$ cat src/rtl/gpio_ahbl_regs.sv
// gpio_ahbl_regs: AHB-Lite register block in front of the gpio CDC stage.
// Output levels, sticky edge status with W1C, irq enables, registered irq.
module gpio_ahbl_regs #(
  parameter int OUTPUT_IO = 8,
  parameter int INPUT_IO  = 8,
  parameter logic [OUTPUT_IO-1:0] OUT_RESET = '0
) (
  input  logic                 clk,
  input  logic                 resetn,
  input  logic                 hsel,
  input  logic [31:0]          haddr,
  input  logic [1:0]           htrans,
  input  logic                 hwrite,
  input  logic [2:0]           hsize,
  input  logic [31:0]          hwdata,
  input  logic                 hready,
  output logic                 hreadyout,
  output logic                 hresp,
  output logic [31:0]          hrdata,
  input  logic [INPUT_IO-1:0]  gpio_input_io,
  output logic [INPUT_IO-1:0]  gpio_clear_input_io,
  output logic [OUTPUT_IO-1:0] gpio_output_io,
  output logic                 irq
);

  localparam logic [2:0] A_OUT  = 3'd0;
  localparam logic [2:0] A_IN   = 3'd1;
  localparam logic [2:0] A_RISE = 3'd2;
  localparam logic [2:0] A_FALL = 3'd3;
  localparam logic [2:0] A_EN   = 3'd4;
  localparam logic [2:0] A_SET  = 3'd5;
  localparam logic [2:0] A_CLR  = 3'd6;

  logic                 acc;
  logic                 dp_valid;
  logic                 dp_write;
  logic [2:0]           dp_addr;
  logic                 wr;
  logic                 wr_out;
  logic                 wr_set;
  logic                 wr_clr;
  logic                 wr_en;
  logic [OUTPUT_IO-1:0] wdo;
  logic [INPUT_IO-1:0]  wdi;
  logic [INPUT_IO-1:0]  w1c_r;
  logic [INPUT_IO-1:0]  w1c_f;
  logic [OUTPUT_IO-1:0] out_q;
  logic [OUTPUT_IO-1:0] out_d;
  logic [INPUT_IO-1:0]  prev_q;
  logic [INPUT_IO-1:0]  rise_q;
  logic [INPUT_IO-1:0]  fall_q;
  logic [INPUT_IO-1:0]  en_q;
  logic [INPUT_IO-1:0]  clr_q;
  logic [INPUT_IO-1:0]  rise_evt;
  logic [INPUT_IO-1:0]  fall_evt;
  logic                 irq_q;
  logic [31:0]          rd;
  logic                 unused;

  assign unused = ^{hsize, haddr[31:5], haddr[1:0],
                    htrans[0], hwdata};

  assign hreadyout = 1'b1;
  assign hresp     = 1'b0;

  assign acc    = hsel & hready & htrans[1];
  assign wr     = dp_valid & dp_write;
  assign wr_out = wr & (dp_addr == A_OUT);
  assign wr_set = wr & (dp_addr == A_SET);
  assign wr_clr = wr & (dp_addr == A_CLR);
  assign wr_en  = wr & (dp_addr == A_EN);
  assign wdo    = hwdata[OUTPUT_IO-1:0];
  assign wdi    = hwdata[INPUT_IO-1:0];
  assign w1c_r  = (wr && dp_addr == A_RISE) ? wdi : '0;
  assign w1c_f  = (wr && dp_addr == A_FALL) ? wdi : '0;

  assign rise_evt = gpio_input_io & ~prev_q;
  assign fall_evt = ~gpio_input_io & prev_q;

  assign gpio_output_io      = out_q;
  assign gpio_clear_input_io = clr_q;
  assign irq                 = irq_q;
  assign hrdata              = rd;

  // Capture the address phase for the following data phase.
  always_ff @(posedge clk or negedge resetn) begin
    if (!resetn) begin
      dp_valid <= 1'b0;
      dp_write <= 1'b0;
      dp_addr  <= '0;
    end else if (hready) begin
      dp_valid <= acc;
      dp_write <= hwrite;
      dp_addr  <= haddr[4:2];
    end
  end

  // Next OUT value from plain, set and clear writes.
  always_comb begin
    out_d = out_q;
    unique case (1'b1)
      wr_out:  out_d = wdo;
      wr_set:  out_d = out_q | wdo;
      wr_clr:  out_d = out_q & ~wdo;
      default: out_d = out_q;
    endcase
  end

  // Register state; edge events beat a same-cycle W1C.
  always_ff @(posedge clk or negedge resetn) begin
    if (!resetn) begin
      out_q  <= OUT_RESET;
      prev_q <= '0;
      rise_q <= '0;
      fall_q <= '0;
      en_q   <= '0;
      clr_q  <= '0;
      irq_q  <= 1'b0;
    end else begin
      out_q  <= out_d;
      prev_q <= gpio_input_io;
      rise_q <= (rise_q & ~w1c_r) | rise_evt;
      fall_q <= (fall_q & ~w1c_f) | fall_evt;
      if (wr_en) en_q <= wdi;
      clr_q  <= w1c_r | w1c_f;
      irq_q  <= |((rise_q | fall_q) & en_q);
    end
  end

  // Read mux, zero outside a read data phase.
  always_comb begin
    rd = '0;
    if (dp_valid && !dp_write) begin
      case (dp_addr)
        A_OUT:   rd[OUTPUT_IO-1:0] = out_q;
        A_IN:    rd[INPUT_IO-1:0]  = gpio_input_io;
        A_RISE:  rd[INPUT_IO-1:0]  = rise_q;
        A_FALL:  rd[INPUT_IO-1:0]  = fall_q;
        A_EN:    rd[INPUT_IO-1:0]  = en_q;
        default: rd = '0;
      endcase
    end
  end

endmodule

$ cat config.mk
export PLATFORM = asap7
export DESIGN_NAME = gpio_ahbl_regs
export DESIGN_NICKNAME = d
export VERILOG_FILES = /design/src/rtl/gpio_ahbl_regs.sv
export SDC_FILE = /design/constraint.sdc
export NUM_CORES = 1
export LEC_CHECK = 0
export BUFFER_PORTS_ARGS = -buffer_cell BUFx2_ASAP7_75t_R
export CAP_MARGIN = 20
export CORE_ASPECT_RATIO = 0.75
export CORE_UTILIZATION = 54
export CORNER = TC
export DETAILED_ROUTE_END_ITERATION = 10
export PLACE_DENSITY = 0.86
export SLEW_MARGIN = 20
export SYNTH_ARGS = -nofsm -noshare
export SYNTH_HDL_FRONTEND = slang
export SYNTH_SLANG_ARGS = --single-unit
$ cat constraint.sdc
# times in ps, capacitances in fF
create_clock -name clk -period 570 [get_ports clk]
set_input_delay 114 -clock clk [delete_from_list [all_inputs] [get_ports clk]]
set_output_delay 114 -clock clk [all_outputs]
set_load 1 [all_outputs]
==> results by group, run 1 <==
Outcome
  • Status: finished, final reports clean

Route
  • Final wirelength: 863 um
  • DRT iter0 DRCs: roughly 120
  • Drt pass-1 iters: 6
  • DRC violation count after routing: 0
  • Total number of vias: approximately 3000
  • Average wire per standard cell: 1.93 um
  • Vias/cell: between 6 and 7
  • Post-DRT Antenna Nets: 0

Place
  • Post-detail-place hpwl: around 640 um
  • Placed insts: between 400 and 500
  • Final estimated routing congestion in global placement: 0.560
  • Number of port buffers: 49

Global routing
  • GRT Max-Usage Layer: M2
  • GR Util M4: slightly above 3%
  • M3 Use GR: between 10% and 20%
  • Total track usage: approximately a tenth
  • Vias in the first global route: approximately 2700
  • Largest net degree at the start of global routing: 55
  • First-pass GRT wire length: approximately 1300 um
  • M2 Usage GRT: between 20% and 30%
  • Overflow after GRT: 0

Synth
  • Sequential area share after synthesis: 49.9%
  • Largest family of logic cells by synthesized area: compound AO/OA/AOI/OAI gates
  • Number of different library cells in the post-synthesis netlist: 31
  • Compound-Gate Fraction of Synth Area: a little under a quarter
  • Post-synthesis simple-gate area fraction: around 15%
  • Adder-Cell Fraction of Synth Area: 0%
  • Ys Warns: 1
  • Xor and xnor area share after synthesis: less than 1%
  • Post-Synthesis Cell Area: between 40 and 50 um^2
  • Yosys reg bits: 54
  • Synth Instances: ~290
  • Mean post-synth cell area: approximately 0.14 um^2

Setup path
  • Reg2Reg Depth: 6
  • CP most frequent cell: AND2x2
  • WP data arrival: 357 ps
  • Startpoint Class: flop
  • Worst EP required: ~460 ps
  • Worst Path Buf+Inv: 2
  • CP Capture Type: output pin
  • CP max stage delay: about 110 ps
  • Slowest CP cell: DFFASRHQNx1
  • Crit Path Category: flop to output pin
  • Critical path cell sequence: INVx2 -> AND2x2 -> AO32x1 -> AO222x2 -> AND2x2 -> BUFx2
  • Cell family with most CP delay: flip-flops
  • CP max FO: 14
  • WP depth: 6

Floorplan
  • Initial core utilization: 56.3%
  • Die area: approximately 120 um^2
  • # IOs: around 130
  • Die width: between 10 and 15 um
  • Die height: 9.55 um
  • Core area: about 73 um^2
  • Row Count: 27

Finish
  • Layout Nets: ~470
  • Share of cells above drive strength 1: a little over a quarter
  • Diodes inserted: 0
  • Area Overhead vs Synth: 18.0%
  • Filler Cell Count: 422
  • Fin cells: about 450

Timing
  • Setup TNS Final: 0 ps
  • Least-Margin Pin Slew: 138 ps
  • Final Max Slew Viols: 0
  • Clock Skew: about 6.6 ps
  • Period Utilization, post-route: just over 80%
  • Worst slew margin: a little under three fifths
  • Fin. Hold Viols: 0
  • Fmax: 2.12 GHz
  • Fin crit period: between 400 and 500 ps
  • RSZ-0062 raised after global routing: no
  • Final setup violating endpoints: 0

Clocking
  • Clock Sinks: 54
  • Hold-fix buffers, CTS: 0
  • Htree depth: 2
  • Clock buffer depth: 2
  • Postcts setup bufs: 0
  • CTS tree: done
  • Clk root buf: BUFx2
  • CTS buffer count: 5
  • Skew-Pair Late Insertion Delay: 60 ps
  • Worst-path clk slew: around 50 ps
  • Post-CTS resize count: 0

Pwr
  • Net Sw Frac: 33.4%
  • P_sw: a little under 90 uW
  • Reg power frac: between 40 and 50%
  • Cell Int Power: about 180 uW
  • Pwr Total: between 200 and 300 uW
  • LEAKAGE: roughly 0.033 uW
  • Clock network fraction of total power: 22.5%
  • Power Density: approximately 5500 mW/mm^2
  • Logic gate share of total power: a little under a third
  • Worst VDD drop: approximately 1.8 mV

Flow run
  • MaxCap Viol Count: 0

Worst hold path
  • Hold WC Path Type: primary input to flop
  • Hold Crit Depth: 1
-- cells by family (layout without fill, tap and decap cells) --
group           Yosys count  in the layout
compound gates           86             86
buf+inv                  80            106
simple gates             65             65
flops                    54             54
other cells               2             80
xor+xnor                  1              1
-- synth_stat cells --
| master | number | area share (%) |
|---|---|---|
| DFFASRHQNx1 | 54 | 50 |
| XNOR2x1 | 1 | 0.43 |
| AOI21x1 | 8 | 2.3 |
| AND2x4 | 3 | 1.1 |
| AO221x2 | 8 | 3.1 |
| OAI22x1 | 3 | 1.1 |
| TIELOx1 | 1 | 0.11 |
| BUFx4f | 1 | 0.28 |
| BUFx6f | 1 | 0.36 |
| BUFx2 | 29 | 5.2 |
| AO222x2 | 5 | 2.1 |
| TIEHIx1 | 1 | 0.11 |
| OR4x2 | 1 | 0.28 |
| BUFx3 | 4 | 0.85 |
| AO21x1 | 39 | 8.3 |
| INVx1 | 44 | 4.7 |
| AND3x1 | 5 | 1.1 |
| OR2x2 | 1 | 0.21 |
| OR4x1 | 1 | 0.25 |
| INVx2 | 1 | 0.14 |
| AO32x1 | 7 | 2.0 |
| OA21x2 | 3 | 0.75 |
| NOR2x1 | 8 | 1.7 |
| AO22x1 | 2 | 0.64 |
| OAI21x1 | 9 | 2.6 |
| NAND2x1 | 9 | 1.9 |
| AND2x2 | 22 | 4.7 |
| OA211x2 | 2 | 0.57 |
| AND4x1 | 3 | 0.75 |
| OR3x1 | 11 | 2.3 |
| AND5x1 | 1 | 0.28 |
-- layer usage --
metal,up-vias,routed length (um)
M5,0,37
M3,295,413
M2,1598,280
M4,52,131
M1,1072,-
M7,-,0
M6,0,0
-- layout make-up --
cell class | count | area, um^2 | area share [%]
sequential | 54 | 20.5 | 42.3
multi-input combinational | 152 | 15.8 | 32.6
timing repair buffer | 53 | 4.27 | 8.83
tie | 80 | 3.50 | 7.23
inverter | 45 | 1.98 | 4.10
tap | 54 | 1.57 | 3.25
clock buffer | 7 | 0.773 | 1.60
clock inverter | 1 | 0.0729 | 0.151
-- cell usage in the layout (no fill, tap or decap), types with 5 or more instances in the layout --
master | synthesis | routed
AO222x2 | 5 | 5
DFFASRHQNx1 | 54 | 54
OR3x1 | 11 | 11
AO221x2 | 8 | 8
OAI21x1 | 9 | 9
TIELOx1 | 1 | 25
NOR2x1 | 8 | 8
TIEHIx1 | 1 | 55
AOI21x1 | 8 | 8
AO32x1 | 7 | 7
INVx1 | 44 | 44
AO21x1 | 39 | 39
NAND2x1 | 9 | 9
BUFx2 | 29 | 54
AND2x2 | 22 | 22
AND3x1 | 5 | 5
-- path summary, 6_finish.rpt --
check / from / end / slack, ps
hold / removal: gpio_input_io[5] / prev_q[5] / 51
setup / recovery: dp_addr[2] / hrdata[0] / 99
min in group asynchronous: resetn / gpio_output_io[3] / 52
max in group asynchronous: resetn / fall_q[0] / 423
setup reg to reg: dp_addr[1] / fall_q[7] / 245
hold reg to reg: prev_q[1] / fall_q[1] / 53
-- flip-flops by register name, indices dropped and copies added (netlist names) --
name and cells:
gpio_output_io 8, gpio_clear_input_io 8, dp_addr 3, fall_q 8
rise_q 8, dp_write 1, dp_valid 1, irq 1
prev_q 8, en_q 8
-- power by group through the flow --
stage / clock [uW] / sequential [uW] / combinational (uW)
floorplan: 0 / 125 / 60.5
global placement: 0 / 127 / 78.9
detailed placement: 0 / 128 / 80.3
CTS: 59.9 / 125 / 80.4
global route: 63.4 / 126 / 85.9
finish: 60.0 / 125 / 81.8
-- metrics by stage --
| stage | hold slack [ps] | setup slack [ps] | instance area (um^2) | utilization (%) |
|---|---|---|---|---|
| finish | 50.8 | 98.6 | 48.4 | 66.5 |
| global route | 46.9 | 89.8 | 48.4 | 66.5 |
| CTS | 50.3 | 104 | 47.9 | 65.7 |
| detailed placement | 55.6 | 177 | 47.0 | 64.6 |
| global placement | 54.7 | 180 | 47.0 | 64.6 |
| floorplan | 54.3 | 226 | 44.4 | - |
Note: power is estimated with default switching activity, not from simulation.
==> run 2: changes to the inputs <==
--- a/config.mk
+++ b/config.mk
@@ -8,10 +8,10 @@
 export BUFFER_PORTS_ARGS = -buffer_cell BUFx2_ASAP7_75t_R
 export CAP_MARGIN = 20
 export CORE_ASPECT_RATIO = 0.75
-export CORE_UTILIZATION = 54
+export CORE_UTILIZATION = 50
 export CORNER = TC
 export DETAILED_ROUTE_END_ITERATION = 10
-export PLACE_DENSITY = 0.86
+export PLACE_DENSITY = 0.8
 export SLEW_MARGIN = 20
 export SYNTH_ARGS = -nofsm -noshare
 export SYNTH_HDL_FRONTEND = slang
==> constraint.sdc (replaced) <==
# times in ps, capacitances in fF
create_clock -name clk -period 465 [get_ports clk]
set_input_delay 93 -clock clk [delete_from_list [all_inputs] [get_ports clk]]
set_output_delay 93 -clock clk [all_outputs]
set_load 1 [all_outputs]
==> run 2 against run 1 <==
Compared with the run above:
- first-iteration DRC count decreased by 27%
- largest cell class unchanged
- critical endpoint is now hrdata[1]
- largest power group unchanged
- highest routed layer unchanged
- via count decreased by 1.7%
- clock power increased by 2%
==> results by group, run 2 (synthesis results as in run 1) <==
Timing
  • Fin. Hold Viols: 0
  • Fmax: roughly 2.5 GHz
  • Final Max Slew Viols: 0
  • Final setup violating endpoints: 0
  • Clock Skew: around 5.4 ps
  • Fin crit period: around 410 ps
  • Setup ws final: between 50 and 60 ps
  • Least-Margin Pin Slew: roughly 130 ps
  • Worst slew margin: 58.1%
  • Setup TNS Final: 0 ps
  • RSZ-0062 raised after global routing: no
  • Period Utilization, post-route: a little under 90%

Setup path
  • CP max FO: 14
  • CP max stage delay: around 80 ps
  • RR Startpoint: dp_addr[0]
  • CP Launch Point: dp_addr[0]
  • Worst EP required: 372 ps
  • WP data arrival: between 300 and 400 ps
  • Slowest CP cell: DFFASRHQNx1
  • CP Capture Type: output pin
  • Startpoint Class: flop
  • Critical path cell sequence: BUFx3 -> OR2x2 -> OA211x2 -> AO21x1 -> AO32x1 -> BUFx2
  • Crit Path Category: flop to output pin

Clocking
  • Htree depth: 2
  • Clk root buf: BUFx2
  • Postcts setup bufs: 0
  • Clock Sinks: 54
  • Worst-path clk slew: approximately 46 ps
  • Skew-Pair Late Insertion Delay: 59 ps
  • CTS tree: done
  • CTS buffer count: 5
  • Post-CTS resize count: 0
  • Hold-fix buffers, CTS: 0
  • Clock buffer depth: 2

Global routing
  • First-pass GRT wire length: 1350 um
  • Vias in the first global route: around 2800
  • Total track usage: 8.69%
  • Overflow after GRT: 0
  • Largest net degree at the start of global routing: 55

Floorplan
  • Die area: between 100 and 150 um^2
  • Initial core utilization: between 50% and 60%
  • # IOs: between 100 and 150
  • Core area: between 70 and 80 um^2
  • Row Count: 28
  • Die width: 12.5 um
  • Die height: approximately 9.8 um

Route
  • DRT iter0 DRCs: between 80 and 90
  • DRC violation count after routing: 0
  • Post-DRT Antenna Nets: 0
  • Wire length on M2: 292 um
  • Final wirelength: between 800 and 900 um
  • M3 wire length: about 400 um
  • Average wire per standard cell: between 1.5 and 2 um
  • Drt pass-1 iters: 4
  • Total number of vias: 2967
  • M4 wire len: between 100 and 150 um
  • Vias/cell: 6.62

Flow run
  • MaxCap Viol Count: 0

Finish
  • Most frequent cells in the layout: TIEHIx1 (55), BUFx2 (54), DFFASRHQNx1 (54)
  • Fin util: 61.4%
  • Most common cell after layout, fill and taps aside: TIEHIx1
  • Layout Nets: roughly 470
  • Final Instance Area: 48.4 um^2
  • Area Overhead vs Synth: 17.9%
  • Share of cells above drive strength 1: 27.3%
  • Diodes inserted: 0

Outcome
  • Status: finished, final reports clean

Pwr
  • Pwr Total: ~310 uW
  • Power Density: approximately 6500 mW/mm^2
  • Worst VDD drop: approximately 2.5 mV
  • LEAKAGE: about 0.033 uW

Worst hold path
  • Hold WC Path Type: primary input to asynchronous set/reset pin

Place
  • Post-place setup slack: between 100 and 150 ps
  • Number of port buffers: between 40 and 50
  • Final estimated routing congestion in global placement: between 0.5 and 0.6
  • Post-DP Area: between 40 and 50 um^2
  • Post-detail-place hpwl: ~640 um
-- run 2: changes by cell type in the layout (fill, tap and decap cells not counted) --
cell,previous run,this run
BUFx12f,2,1
BUFx8,0,1
BUFx3,2,3
BUFx16f,0,1
BUFx10,2,0
-- run 2: layout make-up --
class,count,area (um^2)
clock buffers,6,0.539
clock inverters,1,0.0729
fillers,460,30.4
inverters,45,1.98
multi-input cells,152,15.8
flip-flops and latches,54,20.5
well taps,56,1.63
tie cells,80,3.50
repair buffers,54,4.42
-- run 2: final timing paths --
| kind | end | slack (ps) | cells after the start |
|---|---|---|---|
| worst max-delay path | hrdata[1] | 57 | 6 |
| worst min-delay path | gpio_clear_input_io[1] | 27 | 1 |
| worst max register to register | gpio_output_io[3] | 171 | 6 |
| worst min register to register | fall_q[7] | 53 | 1 |
| max in group asynchronous | fall_q[2] | 346 | 3 |
| min in group clk | prev_q[7] | 32 | 1 |
-- run 2: power by group --
part	internal [uW]	switching, uW
Combinational	52.8	48.3
Sequential	135	17.1
Clock	19.2	41.6
-- run 2: layer usage --
layer  global-route usage [%]  vias up  part of all wire (%)
M1                          -     1074                     -
M2                       20.9     1587                    34
M3                       16.5      257                    47
M4                       3.08       49                    15
M5                       2.33        0                   3.6
M6                          0        0                     0
M7                          0        -                     0
-- run 2: worst max-delay path, delay by kind of cell (launching register included) --
kind | cells | cell delay, ps
AOI/OAI and AO/OA | 3 | 86
and+or+nand+nor | 1 | 29
buffers and inverters | 2 | 61
DFF | 1 | 80
-- run 2: through the flow --
| stage | hold WS [ps] | cells |
|---|---|---|
| after CTS | 31.7 | 446 |
| after global placement | 54.5 | 439 |
| after global routing | 24.5 | 448 |
| final | 27.0 | 448 |
| after detailed placement | 55.3 | 439 |
| after floorplan | 54.3 | 366 |
==> run 3: changes to the inputs <==
--- a/config.mk
+++ b/config.mk
@@ -10,6 +10,7 @@
 export CORE_ASPECT_RATIO = 0.75
 export CORE_UTILIZATION = 50
 export CORNER = TC
+export CTS_BUF_LIST = BUFx4_ASAP7_75t_R BUFx8_ASAP7_75t_R BUFx16f_ASAP7_75t_R
 export DETAILED_ROUTE_END_ITERATION = 10
 export PLACE_DENSITY = 0.8
 export SLEW_MARGIN = 20
==> run 3 against run 2 <==
Compared with the run above:
- first-iteration DRC count rose by 13%
- clock skew fell by 1.8 ps
- via count rose by 0.17%
- die area unchanged
- cell count stayed put
- core utilization rose by 0.19 points
- non-clock buffer count stayed put
- clock power up 14%
- sequential power barely moved
- worst setup slack improved by 2.1 ps
- sequential share of layout area fell by 0.13 points
- total power grew 2.9%
==> results by group, run 3 (synthesis results as in run 1) <==
Route
  • Wire length on M2: ~290 um
  • DRC violation count after routing: 0
  • Post-DRT Antenna Nets: 0
  • M3 wire length: roughly 400 um
  • Vias/cell: around 6.6
  • Drt pass-1 iters: 6
  • Final wirelength: between 800 and 900 um
  • M4 wire len: 132 um
  • Total number of vias: a little under 3000
  • DRT iter0 DRCs: 96
  • Average wire per standard cell: roughly 1.9 um

Global routing
  • Vias in the first global route: about 2800
  • Overflow after GRT: 0
  • First-pass GRT wire length: ~1400 um
  • Total track usage: under 10%
  • Largest net degree at the start of global routing: between 50 and 60

Timing
  • Least-Margin Pin Slew: roughly 130 ps
  • Final setup violating endpoints: 0
  • Fin. Hold Viols: 0
  • Worst slew margin: about 58%
  • Final Hold Slack: approximately 30 ps
  • Setup TNS Final: 0 ps
  • Period Utilization, post-route: 87.2%
  • Fin crit period: between 400 and 500 ps
  • Final Max Slew Viols: 0
  • Fmax: roughly 2.5 GHz
  • RSZ-0062 raised after global routing: no
  • Clock Skew: roughly 3.7 ps

Pwr
  • Net Sw Frac: between 30% and 40%
  • Power Density: approximately 6700 mW/mm^2
  • Worst VDD drop: 2.53 mV
  • P_sw: around 110 uW
  • Cell Int Power: about 220 uW
  • LEAKAGE: around 0.033 uW
  • Reg power frac: a little under half
  • Pwr Total: 324 uW
  • Clock network fraction of total power: a little over a fifth
  • Logic gate share of total power: between 30 and 40%

Floorplan
  • Die width: approximately 12 um
  • Die area: 123 um^2
  • Core area: ~79 um^2
  • Die height: just under 10 um
  • Row Count: 28
  • # IOs: about 130
  • Initial core utilization: a little over half

Finish
  • Share of cells above drive strength 1: ~27%
  • Layout Nets: 474
  • Fin util: slightly above 60%
  • Diodes inserted: 0
  • Final Instance Area: 48.5 um^2
  • Most frequent cells in the layout: TIEHIx1 (55), DFFASRHQNx1 (54), BUFx2 (49)
  • Area Overhead vs Synth: 18.3%
  • Most common cell after layout, fill and taps aside: TIEHIx1

Clocking
  • Post-CTS resize count: 0
  • Worst-path clk slew: between 20 and 30 ps
  • Skew-Pair Late Insertion Delay: around 59 ps
  • CTS tree: done
  • Clk root buf: BUFx4
  • Clock Sinks: 54
  • Postcts setup bufs: 0
  • Hold-fix buffers, CTS: 0
  • Clock buffer depth: 2
  • Htree depth: 2
  • CTS buffer count: 5

Worst hold path
  • Hold WC Path Type: primary input to asynchronous set/reset pin

Place
  • Post-detail-place hpwl: around 640 um
  • Post-DP Area: between 40 and 50 um^2
  • Number of port buffers: 49
  • Final estimated routing congestion in global placement: approximately 0.56

Setup path
  • CP max FO: 14
  • Startpoint Class: flop
  • WP data arrival: approximately 310 ps
  • Worst EP required: between 300 and 400 ps
  • Crit Path Category: flop to output pin
  • CP Capture Type: output pin

Outcome
  • Status: finished, final reports clean

Flow run
  • MaxCap Viol Count: 0
run 3: changes by cell type in the layout (fill, tap and decap cells not counted):
cell	change
BUFx2	-5
BUFx4	+5
run 3: layout make-up:
class	instances	area (um^2)
Clock buffer	6	0.685
Clock inverter	1	0.0729
Fill cell	455	30.3
Inverter	45	1.98
Multi-Input combinational cell	152	15.8
Sequential cell	54	20.5
Tap cell	56	1.63
Tie cell	80	3.50
Timing Repair Buffer	54	4.42
run 3: path summary, 6_finish.rpt:
kind / startpoint / to / cells past startpoint / slack (ps)
setup / recovery: dp_addr[0] / hrdata[1] / 6 / 59
hold / removal: resetn / gpio_clear_input_io[1] / 1 / 30
setup reg to reg: dp_addr[0] / gpio_output_io[3] / 6 / 175
hold reg to reg: prev_q[7] / fall_q[7] / 1 / 54
max in group asynchronous: resetn / fall_q[2] / 3 / 341
min in group clk: gpio_input_io[0] / prev_q[0] / 1 / 36
run 3: per-layer routing:
| metal | share of wire, % | track usage (%) | vias to the layer above |
|---|---|---|---|
| M6 | 0 | 0 | 0 |
| M4 | 15 | 2.99 | 52 |
| M3 | 47 | 16.6 | 240 |
| M5 | 3.9 | 2.33 | 0 |
| M7 | 0 | 0 | - |
| M1 | - | - | 1073 |
| M2 | 34 | 20.8 | 1607 |
run 3: critical path: stages (launching register included):
cell and delay (ps):
DFFASRHQNx1 76, BUFx3 40, OR2x2 29, OA211x2 34, AO21x1 22, AO32x1 29
BUFx2 21
run 3: power groups by stage:
stage	Combinational [uW]	Clock (uW)	Sequential, uW
after global routing	107	73.4	154
final	101	69.4	153
after global placement	97.7	0	156
after floorplan	74.1	0	153
after detailed placement	99.3	0	156
after CTS	99.7	69.6	153
run 3: metrics by stage:
step                      setup WS (ps)  cells
after CTS                          61.8    446
after global routing               52.8    448
after detailed placement            127    439
after global placement              127    439
final                              59.5    448
after floorplan                     142    366
